## src/rtl/acc_bus_pkg.sv

```systemverilog
// Shared types and constants for the accumulator/addend bus sequencer.
package acc_bus_pkg;

  // Default datapath and run-length widths
  localparam int DEF_DATA_W = 8;
  localparam int DEF_CNT_W  = 4;

  // Sequencer states
  typedef enum logic [2:0] {
    ST_IDLE,
    ST_LOAD_FIRST,
    ST_LOAD_ADDEND,
    ST_ADD,
    ST_DONE
  } state_e;

  // Strobe vector encodings, ordered {EnIn, EnAd, LdAc, LdAd}
  localparam logic [3:0] CTL_IDLE    = 4'b0000;
  localparam logic [3:0] CTL_LDAC_IN = 4'b1010;
  localparam logic [3:0] CTL_LDAD_IN = 4'b1001;
  localparam logic [3:0] CTL_ADD     = 4'b0110;

endpackage

```

## src/rtl/acc_bus_sequencer_if.sv

```systemverilog
// Operand stream, run control and datapath strobe bundle for the sequencer.
interface acc_bus_sequencer_if
  import acc_bus_pkg::*;
#(
  parameter int DATA_W = DEF_DATA_W,
  parameter int CNT_W  = DEF_CNT_W
);
  logic              start;
  logic [CNT_W-1:0]  len;
  logic              abort;
  logic              in_valid;
  logic [DATA_W-1:0] in_data;
  logic              in_ready;
  logic [DATA_W-1:0] input_data;
  logic              EnIn;
  logic              EnAd;
  logic              LdAc;
  logic              LdAd;
  logic              busy;
  logic              done;

  // Sequencer side
  modport slave (
    input  start, len, abort, in_valid, in_data,
    output in_ready, input_data, EnIn, EnAd, LdAc, LdAd, busy, done
  );

  // Operand source / controller side
  modport master (
    output start, len, abort, in_valid, in_data,
    input  in_ready, input_data, EnIn, EnAd, LdAc, LdAd, busy, done
  );
endinterface

```

## src/rtl/acc_seq_counter.sv

```systemverilog
// Loadable down-counter tracking the operands still to be accepted in a run.
module acc_seq_counter #(
  parameter int CNT_W = 4
) (
  input  logic             CLK,
  input  logic             RST_N,
  input  logic             load_i,
  input  logic [CNT_W-1:0] load_val_i,
  input  logic             dec_i,
  output logic             is_one_o,
  output logic             is_zero_o
);

  localparam logic [CNT_W-1:0] ONE = {{(CNT_W-1){1'b0}}, 1'b1};

  logic [CNT_W-1:0] count_q;
  logic [CNT_W-1:0] count_d;

  // Next count: load wins over decrement; never wraps below zero
  always_comb begin
    count_d = count_q;
    if (load_i) begin
      count_d = load_val_i;
    end else if (dec_i && (count_q != '0)) begin
      count_d = count_q - ONE;
    end
  end

  // Count register
  always_ff @(posedge CLK or negedge RST_N) begin
    if (!RST_N) begin
      count_q <= '0;
    end else begin
      count_q <= count_d;
    end
  end

  assign is_one_o  = (count_q == ONE);
  assign is_zero_o = (count_q == '0);

endmodule

```

## src/rtl/acc_bus_sequencer.sv

```systemverilog
// Control sequencer for the accumulator/addend bus datapath: loads the first
// operand into the accumulator, then alternates addend load and add-back.
module acc_bus_sequencer
  import acc_bus_pkg::*;
#(
  parameter int DATA_W = DEF_DATA_W,
  parameter int CNT_W  = DEF_CNT_W
) (
  input  logic                 CLK,
  input  logic                 RST_N,
  acc_bus_sequencer_if.slave   bus
);

  state_e     state_q;
  state_e     state_d;
  logic [3:0] ctl;
  logic       ready;
  logic       done_pulse;
  logic       cnt_load;
  logic       cnt_dec;
  logic       rem_is_one;
  logic       rem_is_zero;

  acc_seq_counter #(
    .CNT_W (CNT_W)
  ) u_remaining (
    .CLK        (CLK),
    .RST_N      (RST_N),
    .load_i     (cnt_load),
    .load_val_i (bus.len),
    .dec_i      (cnt_dec),
    .is_one_o   (rem_is_one),
    .is_zero_o  (rem_is_zero)
  );

  // State register
  always_ff @(posedge CLK or negedge RST_N) begin
    if (!RST_N) begin
      state_q <= ST_IDLE;
    end else begin
      state_q <= state_d;
    end
  end

  // Next-state and strobe decode; abort silences everything in its cycle
  always_comb begin
    state_d    = state_q;
    ctl        = CTL_IDLE;
    ready      = 1'b0;
    done_pulse = 1'b0;
    cnt_load   = 1'b0;
    cnt_dec    = 1'b0;
    unique case (state_q)
      ST_IDLE: begin
        if (!bus.abort && bus.start) begin
          if (bus.len != '0) begin
            cnt_load = 1'b1;
            state_d  = ST_LOAD_FIRST;
          end else begin
            state_d  = ST_DONE;
          end
        end
      end
      ST_LOAD_FIRST: begin
        if (bus.abort) begin
          state_d = ST_IDLE;
        end else begin
          ready = 1'b1;
          if (bus.in_valid) begin
            ctl     = CTL_LDAC_IN;
            cnt_dec = 1'b1;
            state_d = rem_is_one ? ST_DONE : ST_LOAD_ADDEND;
          end
        end
      end
      ST_LOAD_ADDEND: begin
        if (bus.abort) begin
          state_d = ST_IDLE;
        end else begin
          ready = 1'b1;
          if (bus.in_valid) begin
            ctl     = CTL_LDAD_IN;
            cnt_dec = 1'b1;
            state_d = ST_ADD;
          end
        end
      end
      ST_ADD: begin
        if (bus.abort) begin
          state_d = ST_IDLE;
        end else begin
          ctl     = CTL_ADD;
          state_d = rem_is_zero ? ST_DONE : ST_LOAD_ADDEND;
        end
      end
      ST_DONE: begin
        done_pulse = !bus.abort;
        state_d    = ST_IDLE;
      end
      default: begin
        state_d = ST_IDLE;
      end
    endcase
  end

  assign bus.in_ready   = ready;
  assign bus.input_data = DATA_W'(bus.in_data);
  assign bus.EnIn       = ctl[3];
  assign bus.EnAd       = ctl[2];
  assign bus.LdAc       = ctl[1];
  assign bus.LdAd       = ctl[0];
  assign bus.busy       = (state_q != ST_IDLE);
  assign bus.done       = done_pulse;

endmodule

```

## src/flat_wrapper.sv

```systemverilog
// flat-port wrapper written by rule: the top's interface ports become plain ports
module acc_bus_sequencer_flat import acc_bus_pkg::*;
#(
  parameter int DATA_W = DEF_DATA_W,
  parameter int CNT_W  = DEF_CNT_W
)
  (CLK, RST_N, bus_start, bus_len, bus_abort, bus_in_valid, bus_in_data, bus_in_ready, bus_input_data, bus_EnIn, bus_EnAd, bus_LdAc, bus_LdAd, bus_busy, bus_done);
  acc_bus_sequencer_if #(.DATA_W(DATA_W), .CNT_W(CNT_W)) bus_i ();
  input  logic CLK;
  input  logic RST_N;
  input wire logic [$bits(bus_i.start)-1:0] bus_start;
  input wire logic [$bits(bus_i.len)-1:0] bus_len;
  input wire logic [$bits(bus_i.abort)-1:0] bus_abort;
  input wire logic [$bits(bus_i.in_valid)-1:0] bus_in_valid;
  input wire logic [$bits(bus_i.in_data)-1:0] bus_in_data;
  output wire logic [$bits(bus_i.in_ready)-1:0] bus_in_ready;
  output wire logic [$bits(bus_i.input_data)-1:0] bus_input_data;
  output wire logic [$bits(bus_i.EnIn)-1:0] bus_EnIn;
  output wire logic [$bits(bus_i.EnAd)-1:0] bus_EnAd;
  output wire logic [$bits(bus_i.LdAc)-1:0] bus_LdAc;
  output wire logic [$bits(bus_i.LdAd)-1:0] bus_LdAd;
  output wire logic [$bits(bus_i.busy)-1:0] bus_busy;
  output wire logic [$bits(bus_i.done)-1:0] bus_done;
  assign bus_i.start = bus_start;
  assign bus_i.len = bus_len;
  assign bus_i.abort = bus_abort;
  assign bus_i.in_valid = bus_in_valid;
  assign bus_i.in_data = bus_in_data;
  assign bus_in_ready = bus_i.in_ready;
  assign bus_input_data = bus_i.input_data;
  assign bus_EnIn = bus_i.EnIn;
  assign bus_EnAd = bus_i.EnAd;
  assign bus_LdAc = bus_i.LdAc;
  assign bus_LdAd = bus_i.LdAd;
  assign bus_busy = bus_i.busy;
  assign bus_done = bus_i.done;
  acc_bus_sequencer #(.DATA_W(DATA_W), .CNT_W(CNT_W)) u_core (.CLK(CLK), .RST_N(RST_N), .bus(bus_i));
endmodule
```

## config.mk

```make
export PLATFORM = asap7
export DESIGN_NAME = acc_bus_sequencer_flat
export DESIGN_NICKNAME = d
export VERILOG_FILES = /design/src/rtl/acc_bus_pkg.sv /design/src/rtl/acc_bus_sequencer_if.sv /design/src/rtl/acc_seq_counter.sv /design/src/rtl/acc_bus_sequencer.sv /design/src/flat_wrapper.sv
export SDC_FILE = /design/constraint.sdc
export NUM_CORES = 1
export LEC_CHECK = 0
export BUFFER_PORTS_ARGS = -buffer_cell BUFx3_ASAP7_75t_R
export CORE_ASPECT_RATIO = 0.75
export CORE_MARGIN = 1.2
export CORE_UTILIZATION = 40
export CORNER = TC
export CTS_CLUSTER_SIZE = 12
export DETAILED_ROUTE_END_ITERATION = 8
export GPL_TIMING_DRIVEN = 0
export PLACE_DENSITY = 0.7
export SLEW_MARGIN = 20
export SYNTH_ARGS = -nofsm -noshare
export SYNTH_HDL_FRONTEND = slang
export SYNTH_SLANG_ARGS = --single-unit
```

## constraint.sdc

```tcl
# times in ps, capacitances in fF
create_clock -name CLK -period 250 [get_ports CLK]
set_input_delay 50 -clock CLK [delete_from_list [all_inputs] [get_ports CLK]]
set_output_delay 50 -clock CLK [all_outputs]
set_load 1 [all_outputs]
```

==> flow_summary_export.csv, run 1 <==
group,metric,value,unit
logic_synthesis,synthTopCellsByCount,"BUFx2, INVx1, DFFASRHQNx1, AO21x1",
grt,grt_pass1_wl,326,um
drt,wl_m2,85,um
cells_and_area,drive_above_1_share,56.30,%
outcome,outcome,"complete, but fails checks",
logic_synthesis,synthArstFlopShare,100.0,%
die,die_w,8.072,um
die,ios,32,
timing,fmax,3907,MHz
drt,firstDrtPassIters,2,
logic_synthesis,syn_avg_cell_area,0.1254,sq um
die,initial_core_util,42.44,%
critical_path,crit_slowest_cell,"DFFASRHQNx1",
timing,hold_viol_final,0,
drt,wl_per_cell,1.436,um
critical_path,worstSetupPathType,"reg2out",
power_and_ir_drop,seq_power_share,20.8,%
critical_path,cp.arrival,206,ps
clock_network,clk_pin_slew,15,ps
grt,grt_start_max_net_pins,10,
clock_network,cts_buffer_depth,2,
timing,setup_viol,5,
drt,wl,214,um
cells_and_area,antenna_cells,0,
die,die_height,6.654,um
critical_path,slowest_delay,60,ps
logic_synthesis,synth-main-ff-cell,"DFFASRHQNx1",
timing,slew_headroom,81.86,%
cells_and_area,fillers,129,
place,port-buffer-count,23,
drt,ant_nets,0,
power_and_ir_drop,power_switching,0.1216,mW
drt,wl_m4,17,um
critical_path,path_max_fanout,7,
logic_synthesis,syn_inst,77,
place,dp_hpwl,162.5,um
logic_synthesis,yosysWarnings,1,
timing,rsz0062_at_grt,"yes",
place,place_congestion,0.4653,
cells_and_area,nNetsFinal,137,
critical_path,critPathTopFamily,"flip-flops",
critical_path,rr_worst_depth,6,
timing,period_share,102.4,%
logic_synthesis,netlist_area,9.652,sq um
critical_path,critPathLaunchType,"register",
logic_synthesis,yosys.area.top_type,"DFFASRHQNx1",
cells_and_area,utilization,62.63,%
critical_path,endpoint_kind,"output pin",
die,dieArea,53.71,sq um
power_and_ir_drop,ir_drop,7757,uV
critical_path,r2r_start,"u_core.state_q[1]",
clock_network,cts-root-buf,"BUFx2",
critical_path,worstPathCellList,"BUFx6f -> INVx4 -> AND4x2 -> AND2x2 -> BUFx3",
drt,drt_iter0_markers,11,
drt,wl_m3,95,um
power_and_ir_drop,pwr-share-clk,9.1,%
logic_synthesis,ys_ff_latch,7,
grt,grt_pass1_vias,771,
timing,slew_violations,0,
power_and_ir_drop,total_power,0.3127,mW
clock_network,cts_tree,"built",
drt,vias,865,
critical_path,worst-path-buf-inv,3,
power_and_ir_drop,switching_share,38.90,%
timing,layout_min_cycle_time,256.0,ps
critical_path,cp-startpoint,"u_core.state_q[1]",
die,fp-row-count,15,
timing,post-route-worst-setup-slack,-5.968,ps
clock_network,cts_sinks,7,
logic_synthesis,yosysTopAreaCellShare,27.49,%
clock_network,cts_made_buffers,3,
logic_synthesis,ys_seq_area_share,27.49,%
grt,grt.total_usage,4.709,%
drt,drc,0,
logic_synthesis,synth_cell_types,29,
cells_and_area,area_growth,47.58,%
critical_path,crit_cells,5,
timing,tightest_slew,58.03,ps
logic_synthesis,ys_top_cells_by_area,"DFFASRHQNx1, BUFx2, BUFx6f",
power_and_ir_drop,powerDensity,21950,nW/um^2
grt,overflow,0,
run,drv_cap,0,
clock_network,clk_latency,37,ps
power_and_ir_drop,p_int,0.1910,mW
die,core,22.74,sq um
worst_hold_path,hold_path.class,"in2async",
clock_network,cts-htree-levels,1,
timing,clock_skew,1.744,ps
outcome,violations,"negative setup slack",
power_and_ir_drop,pwr-share-comb,70.1,%
critical_path,worstPathRequired,200,ps
drt,vias_per_cell,5.805,
power_and_ir_drop,p_leak,12.71,nW
stage by stage:
step / hold WS [ps] / cell area [sq um] / setup TNS [ps] / std cells / worst slack, ps
3_3_place_gp: 45.06 / 12.80 / 0 / 136 / 20.97
3_5_place_dp: 45.05 / 12.80 / 0 / 136 / 20.18
4_1_cts: 2.604 / 13.75 / -45.66 / 146 / -14.16
5_1_grt: 16.53 / 14.24 / -66.05 / 149 / -13.32
2_1_floorplan: 28.84 / 9.914 / 0 / 83 / 33.46
6_report: 18.62 / 14.24 / -20.23 / 149 / -5.968
registers in the layout, indices dropped and copies added (netlist names):
name                        cells
u_core.u_remaining.count_q      4
u_core.state_q                  3
repair_timing:
item | CTS | global route
gates cloned | 0 | 0
hold buffers | 0 | 1
setup buffers | 6 | 3
endpoints found under the hold margin | 0 | 2
setup endpoints to repair | 4 | 5
resized for setup | 2 | 11
pin swaps | 3 | 7
layout make-up:
cell class	count	area, sq um	area share [%]
flip-flops and latches	7	2.654	18.63
repair buffers	33	3.164	22.21
inverters	10	0.5249	3.685
tie cells	7	0.3062	2.149
multi-input cells	46	5.336	37.46
clock buffers	4	0.2916	2.047
plain buffers	12	1.094	7.677
well taps	30	0.8748	6.141
cells by family (layout without fill, tap and decap cells):
logic type / Yosys count / after routing / share of synthesized area (%)
other: 1 / 7 / 0.4532
and+or+nand+nor: 23 / 23 / 24.92
AOI/OAI and AO/OA: 19 / 19 / 22.51
DFF: 7 / 7 / 27.49
xor gates and xnor gates: 4 / 4 / 7.100
buffers and inverters: 23 / 59 / 17.52
placed cells by master, fill, tap and decap left out, types with 2 or more instances in the layout:
cell type    count
NAND2x1          3
OR4x2            2
AND2x2           2
INVx4            2
BUFx3           27
AND4x1           2
INVx1            8
OA21x2           2
TIEHIx1          7
OA211x2          2
AOI22x1          2
OAI21x1          3
DFFASRHQNx1      7
BUFx2           14
AO21x1           6
OR3x1            4
AND4x2           3
XNOR2x1          2
AOI211x1         2
BUFx6f           8
power groups by stage:
stage	combinational, mW	sequential [mW]	clock, mW
after floorplan	0.150	0.0652	0
after global placement	0.180	0.0671	0
after detailed placement	0.181	0.0670	0
after CTS	0.200	0.0653	0.0286
after global routing	0.228	0.0664	0.0310
final	0.219	0.0651	0.0284
worst register-to-register path: stages, from the launching register on:
cell         delay [ps]
DFFASRHQNx1          60
BUFx6f               27
XNOR2x1              26
BUFx3                20
OR5x1                51
XNOR2x1              25
OAI21x1              13
layer usage:
| layer | share of wire [%] | track usage, % | vias up |
|---|---|---|---|
| M1 | - | - | 329 |
| M2 | 40 | 10.27 | 465 |
| M3 | 44 | 7.904 | 51 |
| M4 | 7.9 | 1.936 | 20 |
| M5 | 7.5 | 3.300 | 0 |
| M6 | 0 | 0 | 0 |
| M7 | 0 | 0 | - |
final timing paths:
| kind | endpoint | slack, ps |
|---|---|---|
| min reg2reg | u_core.u_remaining.count_q[2] | 68 |
| max | bus_LdAd | -6 |
| max in group asynchronous | u_core.u_remaining.count_q[0] | 217 |
| max reg2reg | u_core.u_remaining.count_q[0] | 10 |
| min in group CLK | u_core.u_remaining.count_q[2] | 31 |
| min | u_core.u_remaining.count_q[3] | 19 |
Power figures use the tool's default switching activity.
==> inputs of run 2 (changes only) <==
- TNS_END_PERCENT: not set -> 5
==> run 2 against run 1 <==
The run still ends with negative setup slack unresolved. Sequential power rose by 2%. Die area did not move. Design area fell by 1.0%. First-iteration DRC count rose by 36%. Total power fell by 0.53%. Global-route usage barely moved. Worst hold slack got worse by 0.20 ps. Clock-buffer cell count did not move. Combinational power barely moved. Core utilization fell by 0.64 points. Via count fell by 2.1%. Wire length fell by 1.4%. Critical path type unchanged.
==> flow_summary_export.csv, run 2 (synthesis results as in run 1) <==
group,metric,value,unit
outcome,outcome,"complete, but fails checks",
outcome,violations,"negative setup slack",
cells_and_area,layout_commonest_cell,"BUFx3",
cells_and_area,mostFrequentLayoutCells,"BUFx3, BUFx2, INVx1",
timing,tightest_slew,66.27,ps
timing,rsz0062_at_grt,"yes",
place,port-buffer-count,23,
power_and_ir_drop,ir_drop,7857,uV
drt,vias,847,
run,drv_cap,0,
critical_path,timing.rr.end,"u_core.u_remaining.count_q[0]",
timing,layout_min_cycle_time,258.9,ps
grt,overflow,0,
die,die_w,8.072,um
critical_path,worstPathCellList,"BUFx6f -> INVx4 -> AND4x2 -> AND2x2 -> BUFx3",
drt,wl,211,um
die,die_height,6.654,um
cells_and_area,drive_above_1_share,55.93,%
die,initial_core_util,42.44,%
timing,clock_skew,1.873,ps
worst_hold_path,hold_path.class,"in2async",
timing,period_share,103.6,%
power_and_ir_drop,power_switching,0.1211,mW
die,dieArea,53.71,sq um
drt,wl_per_cell,1.426,um
clock_network,cts_made_buffers,3,
power_and_ir_drop,pwr-share-comb,69.4,%
drt,firstDrtPassIters,2,
critical_path,worstPathRequired,200,ps
grt,grt_pass1_vias,761,
die,fp-row-count,15,
critical_path,crit_slowest_cell,"DFFASRHQNx1",
critical_path,rr_worst_depth,6,
cells_and_area,fillers,128,
clock_network,cts_sinks,7,
critical_path,endpoint_kind,"output pin",
power_and_ir_drop,p_leak,12.32,nW
die,ios,32,
clock_network,cts_buffer_depth,2,
critical_path,critPathLaunchType,"register",
drt,drc,0,
place,placed_area,12.80,sq um
power_and_ir_drop,p_int,0.1899,mW
place,place_congestion,0.4653,
die,core,22.74,sq um
clock_network,cts_tree,"built",
power_and_ir_drop,seq_power_share,21.4,%
clock_network,cts-root-buf,"BUFx2",
critical_path,rrSetupSlack,10,ps
drt,drt_iter0_markers,15,
timing,fmax,3862,MHz
critical_path,cp.arrival,209,ps
critical_path,worstSetupPathType,"reg2out",
timing,slew_headroom,79.29,%
drt,vias_per_cell,5.723,
cells_and_area,regMostFlops,"u_core.u_remaining.count_q",
cells_and_area,largest_register_ffs,4,
timing,post-route-worst-setup-slack,-8.908,ps
grt,grt_pass1_wl,324,um
cells_and_area,stdcell_area,14.10,sq um
cells_and_area,largestRegisters,"u_core.u_remaining.count_q: 4 flops, u_core.state_q: 3 flops",
timing,hold_ws,18.42,ps
grt,grt_start_max_net_pins,10,
power_and_ir_drop,powerDensity,22060,nW/um^2
clock_network,clk_latency,37,ps
grt,grt.total_usage,4.696,%
critical_path,r2r_start,"u_core.state_q[1]",
clock_network,cts-htree-levels,1,
timing,slew_violations,0,
drt,ant_nets,0,
place,dp_hpwl,162.5,um
cells_and_area,antenna_cells,0,
timing,hold_viol_final,0,
cells_and_area,nNetsFinal,136,
critical_path,slowest_delay,60,ps
timing,setup_viol,6,
power_and_ir_drop,switching_share,38.93,%
power_and_ir_drop,pwr-share-clk,9.2,%
critical_path,path_max_fanout,7,
cells_and_area,area_growth,46.07,%
clock_network,clk_pin_slew,15,ps
## run 2: changes by cell type in the layout (fill, tap and decap cells not counted)
cell,before,now
BUFx6f,8,7
## run 2: through the flow
step                util (%)  TNS, ps  instances  worst slack [ps]  total power [mW]
floorplan                  -        0         83             33.46            0.2152
global placement       56.28        0        136             20.97            0.2467
detailed placement     56.28        0        136             20.18            0.2479
CTS                    59.42   -51.23        144            -14.27            0.2869
global route           61.99   -84.68        148            -15.99            0.3234
finish                 61.99   -31.23        148            -8.908            0.3110
## run 2: timing repair
action / CTS / global route
gates resized for setup: 2 / 11
setup buffers: 4 / 4
pin swaps: 3 / 5
setup endpoints to repair: 4 / 7
hold endpoints to repair: 0 / 2
hold buffers: 0 / 1
## run 2: final cells by class
type / count / area (sq um) / area share (%)
multi-input combinational: 46 / 5.336 / 37.85
timing repair buffer: 32 / 3.018 / 21.41
tie: 7 / 0.3062 / 2.172
inverter: 10 / 0.5249 / 3.723
sequential: 7 / 2.654 / 18.82
clock buffer: 4 / 0.2916 / 2.068
buffer: 12 / 1.094 / 7.756
tap: 30 / 0.8748 / 6.205
## run 2: worst max path at each step
stage               slack, ps               from                            end
floorplan                  33  u_core.state_q[0]  u_core.u_remaining.count_q[0]
global placement           21  u_core.state_q[0]                       bus_EnIn
detailed placement         20  u_core.state_q[1]                       bus_EnIn
CTS                       -14  u_core.state_q[1]                       bus_EnIn
global route              -16  u_core.state_q[1]                       bus_LdAd
finish                     -9  u_core.state_q[1]                       bus_LdAd
## run 2: layer usage
metal / routed length, um / GRT usage, %
M3: 92 / 7.843
M6: 0 / 0
M4: 19 / 1.936
M5: 16 / 3.300
M7: 0 / 0
M2: 82 / 10.27
## run 2: power groups by stage
| stage | clock network (mW) | registers (mW) | logic, mW |
|---|---|---|---|
| 2_1_floorplan | 0 | 0.0652 | 0.150 |
| 3_3_place_gp | 0 | 0.0671 | 0.180 |
| 3_5_place_dp | 0 | 0.0670 | 0.181 |
| 4_1_cts | 0.0286 | 0.0665 | 0.192 |
| 5_1_grt | 0.0310 | 0.0677 | 0.225 |
| 6_report | 0.0285 | 0.0665 | 0.216 |
## run 2: worst max-delay path: cells and delay by family (launching register included)
family	cells	cell delay [ps]
flops	1	60
simple gates	2	57
buf+inv	3	53
==> inputs of run 3 (changes only) <==
- PLACE_DENSITY: 0.7 -> 0.71
- SYNTH_HIERARCHICAL: not set -> 1
- SYNTH_MINIMUM_KEEP_SIZE: not set -> 0
==> run 3 against run 2 <==
The flow still finishes with violations (negative setup slack). Non-clock buffer count fell by 5. Sequential cell count did not move. Die area fell by 7.3%. Clock skew rose by 0.23 ps. Register-to-register slack got worse by 13 ps. Total power fell by 9.0%. Cell count fell by 4.7%. Clock-buffer cell count did not move. Worst setup slack improved by 2.0 ps. Critical path type unchanged. Largest cell class unchanged. Highest routed layer unchanged.
==> flow_summary_export.csv, run 3 <==
group,metric,value,unit
place,dp_hpwl,160.8,um
place,pre_cts_slack,-9.836,ps
logic_synthesis,yosys.area.top_type,"DFFASRHQNx1",
place,placed_area,11.90,sq um
logic_synthesis,ys_ff_latch,7,
die,die_w,7.759,um
logic_synthesis,synthArstFlopShare,100.0,%
cells_and_area,stdcell_area,12.98,sq um
critical_path,rr_worst_depth,6,
power_and_ir_drop,p_leak,11.19,nW
cells_and_area,fin_cells,141,
die,ios,32,
critical_path,worstPathCellList,"BUFx3 -> XOR2x1 -> AND3x4 -> BUFx6f",
die,core,20.00,sq um
die,die_height,6.419,um
clock_network,cts_made_buffers,3,
clock_network,clk_latency,37,ps
cells_and_area,layout_commonest_cell,"BUFx3",
critical_path,endpoint_kind,"output pin",
timing,hold_viol_final,0,
drt,wl_per_cell,1.383,um
logic_synthesis,synth_most_common_cell,"INVx1",
grt,overflow,0,
cells_and_area,largest_register_ffs,4,
drt,drt_iter0_markers,14,
logic_synthesis,synthTopCellsByCount,"INVx1, BUFx2, DFFASRHQNx1",
logic_synthesis,syn_avg_cell_area,0.1149,sq um
timing,slew_headroom,81.50,%
critical_path,r2r_start,"u_core/state_q[0]",
logic_synthesis,synth_cell_types,27,
cells_and_area,drive_above_1_share,55.75,%
critical_path,critPathLaunchType,"register",
place,placed_cells,131,
place,place_congestion,0.4779,
timing,period_share,102.8,%
logic_synthesis,yosysWarnings,34,
die,fp-row-count,14,
logic_synthesis,synth-main-ff-cell,"DFFASRHQNx1",
critical_path,worstSetupPathType,"reg2out",
critical_path,cp.arrival,207,ps
clock_network,cts-root-buf,"BUFx2",
logic_synthesis,ys_seq_area_share,30.80,%
clock_network,cts_buffer_depth,2,
die,dieArea,49.81,sq um
timing,clock_skew,2.100,ps
power_and_ir_drop,total_power,0.2830,mW
timing,fmax,3893,MHz
clock_network,cts_sinks,7,
cells_and_area,mostFrequentLayoutCells,"BUFx3, BUFx2, INVx1",
drt,firstDrtPassIters,3,
cells_and_area,antenna_cells,0,
drt,ant_nets,0,
grt,grt_pass1_wl,314,um
clock_network,cts_tree,"built",
logic_synthesis,yosysTopAreaCellShare,30.80,%
critical_path,rrSetupSlack,-4,ps
timing,post-route-worst-setup-slack,-6.896,ps
drt,wl_m2,70,um
critical_path,timing.rr.end,"u_core/u_remaining/count_q[2]",
drt,vias_per_cell,5.901,
power_and_ir_drop,ir_drop,7436,uV
timing,slew_violations,0,
die,initial_core_util,43.08,%
outcome,violations,"negative setup slack",
run,drv_cap,0,
cells_and_area,regMostFlops,"u_core/u_remaining/count_q",
drt,wl_m4,28,um
grt,grt_pass1_vias,757,
drt,wl,195,um
timing,rsz0062_at_grt,"yes",
timing,layout_min_cycle_time,256.9,ps
power_and_ir_drop,powerDensity,21810,nW/um^2
logic_synthesis,ys_top_cells_by_area,"DFFASRHQNx1, INVx1, BUFx2",
cells_and_area,area_growth,50.59,%
logic_synthesis,netlist_area,8.617,sq um
clock_network,clk_pin_slew,15,ps
drt,wl_m3,84,um
cells_and_area,largestRegisters,"u_core/u_remaining/count_q: 4 flops, u_core/state_q: 3 flops",
critical_path,crit_slowest_cell,"DFFASRHQNx1",
cells_and_area,seqCellArea,2.654,sq um
drt,vias,832,
outcome,outcome,"complete, but fails checks",
place,port-buffer-count,23,
grt,grt_start_max_net_pins,8,
worst_hold_path,hold_path.class,"in2async",
cells_and_area,fillers,123,
clock_network,cts-htree-levels,1,
critical_path,slowest_delay,61,ps
logic_synthesis,syn_inst,75,
critical_path,worstPathRequired,200,ps
critical_path,path_max_fanout,5,
drt,drc,0,
grt,grt.total_usage,4.862,%
timing,setup_viol,5,
timing,tightest_slew,59.20,ps
cells_and_area,multiInputGateArea,4.622,sq um
cells_and_area,nNetsFinal,131,
-- run 3: cell types whose count changed after synthesis, sizes merged, moves of 2 or more --
cell   change
OAI21      -2
BUF        -3
INV        +6
AND3       +2
OA21       +2
NAND2      -2
AO21       -4
AND4       +2
OR3        -2
XNOR2      -3
NOR2       +3
-- run 3: layer usage --
layer / up-vias / global-route usage, % / part of all wire, %
M5: 0 / 2.383 / 5.6
M4: 18 / 2.267 / 14
M6: 0 / 0 / 0
M2: 439 / 10.71 / 36
M1: 315 / - / -
M7: - / 0 / 0
M3: 60 / 8.635 / 43
-- run 3: logic make-up (layout without fill, tap and decap cells) --
| family | after synthesis | after routing | synth area share (%) |
|---|---|---|---|
| other cells | 2 | 7 | 1.015 |
| simple gates | 22 | 22 | 24.70 |
| compound gates | 17 | 17 | 23.52 |
| buf+inv | 26 | 59 | 17.94 |
| xor+xnor | 1 | 1 | 2.030 |
| flops | 7 | 7 | 30.80 |
-- run 3: metrics by stage --
stage | hold slack [ps] | util (%) | setup TNS (ps)
2_1_floorplan | 28.84 | - | 0
3_3_place_gp | 45.10 | 59.48 | -7.505
3_5_place_dp | 44.99 | 59.48 | -9.836
4_1_cts | 3.568 | 63.63 | -15.77
5_1_grt | 2.406 | 64.87 | -61.46
6_report | 3.343 | 64.87 | -22.95
-- run 3: how the worst max path moves through the flow --
stage | start | to | slack [ps]
floorplan | u_core/state_q[0] | u_core/u_remaining/count_q[2] | 0.7
global placement | u_core/state_q[0] | u_core/u_remaining/count_q[2] | -8
detailed placement | u_core/state_q[0] | u_core/u_remaining/count_q[2] | -10
CTS | u_core/state_q[0] | bus_EnIn | -6
global route | u_core/state_q[0] | bus_EnIn | -12
finish | u_core/state_q[0] | bus_EnIn | -7
-- run 3: what timing repair did --
item / 4_1_cts / 5_1_grt
gates resized for setup: 3 / 2
hold buffers: 0 / 0
setup endpoints to repair: 9 / 7
hold endpoints to repair: 0 / 0
setup buffers: 4 / 2
pin swaps: 2 / 3
-- run 3: power breakdown --
| part | switching [mW] | leakage (nW) | internal, mW | total, mW |
|---|---|---|---|---|
| registers | 0.0190 | 1.18 | 0.0537 | 0.0727 |
| logic | 0.0811 | 9.74 | 0.101 | 0.183 |
| clock network | 0.0117 | 0.273 | 0.0161 | 0.0278 |
| total | 0.112 | 11.2 | 0.171 | 0.283 |
-- run 3: area by class of cell --
class	count	share of cell area, %
multi-input combinational	40	35.62
sequential	7	20.45
timing repair buffer	29	20.45
buffer	10	6.742
tap	28	6.292
inverter	16	5.843
tie	7	2.360
clock buffer	4	2.247
-- run 3: critical path, delay by kind of cell (launching register included) --
family | cells | cell delay, ps
buffers and inverters | 2 | 46
flip-flops | 1 | 61
AND/OR/NAND/NOR | 1 | 32
XOR/XNOR | 1 | 29
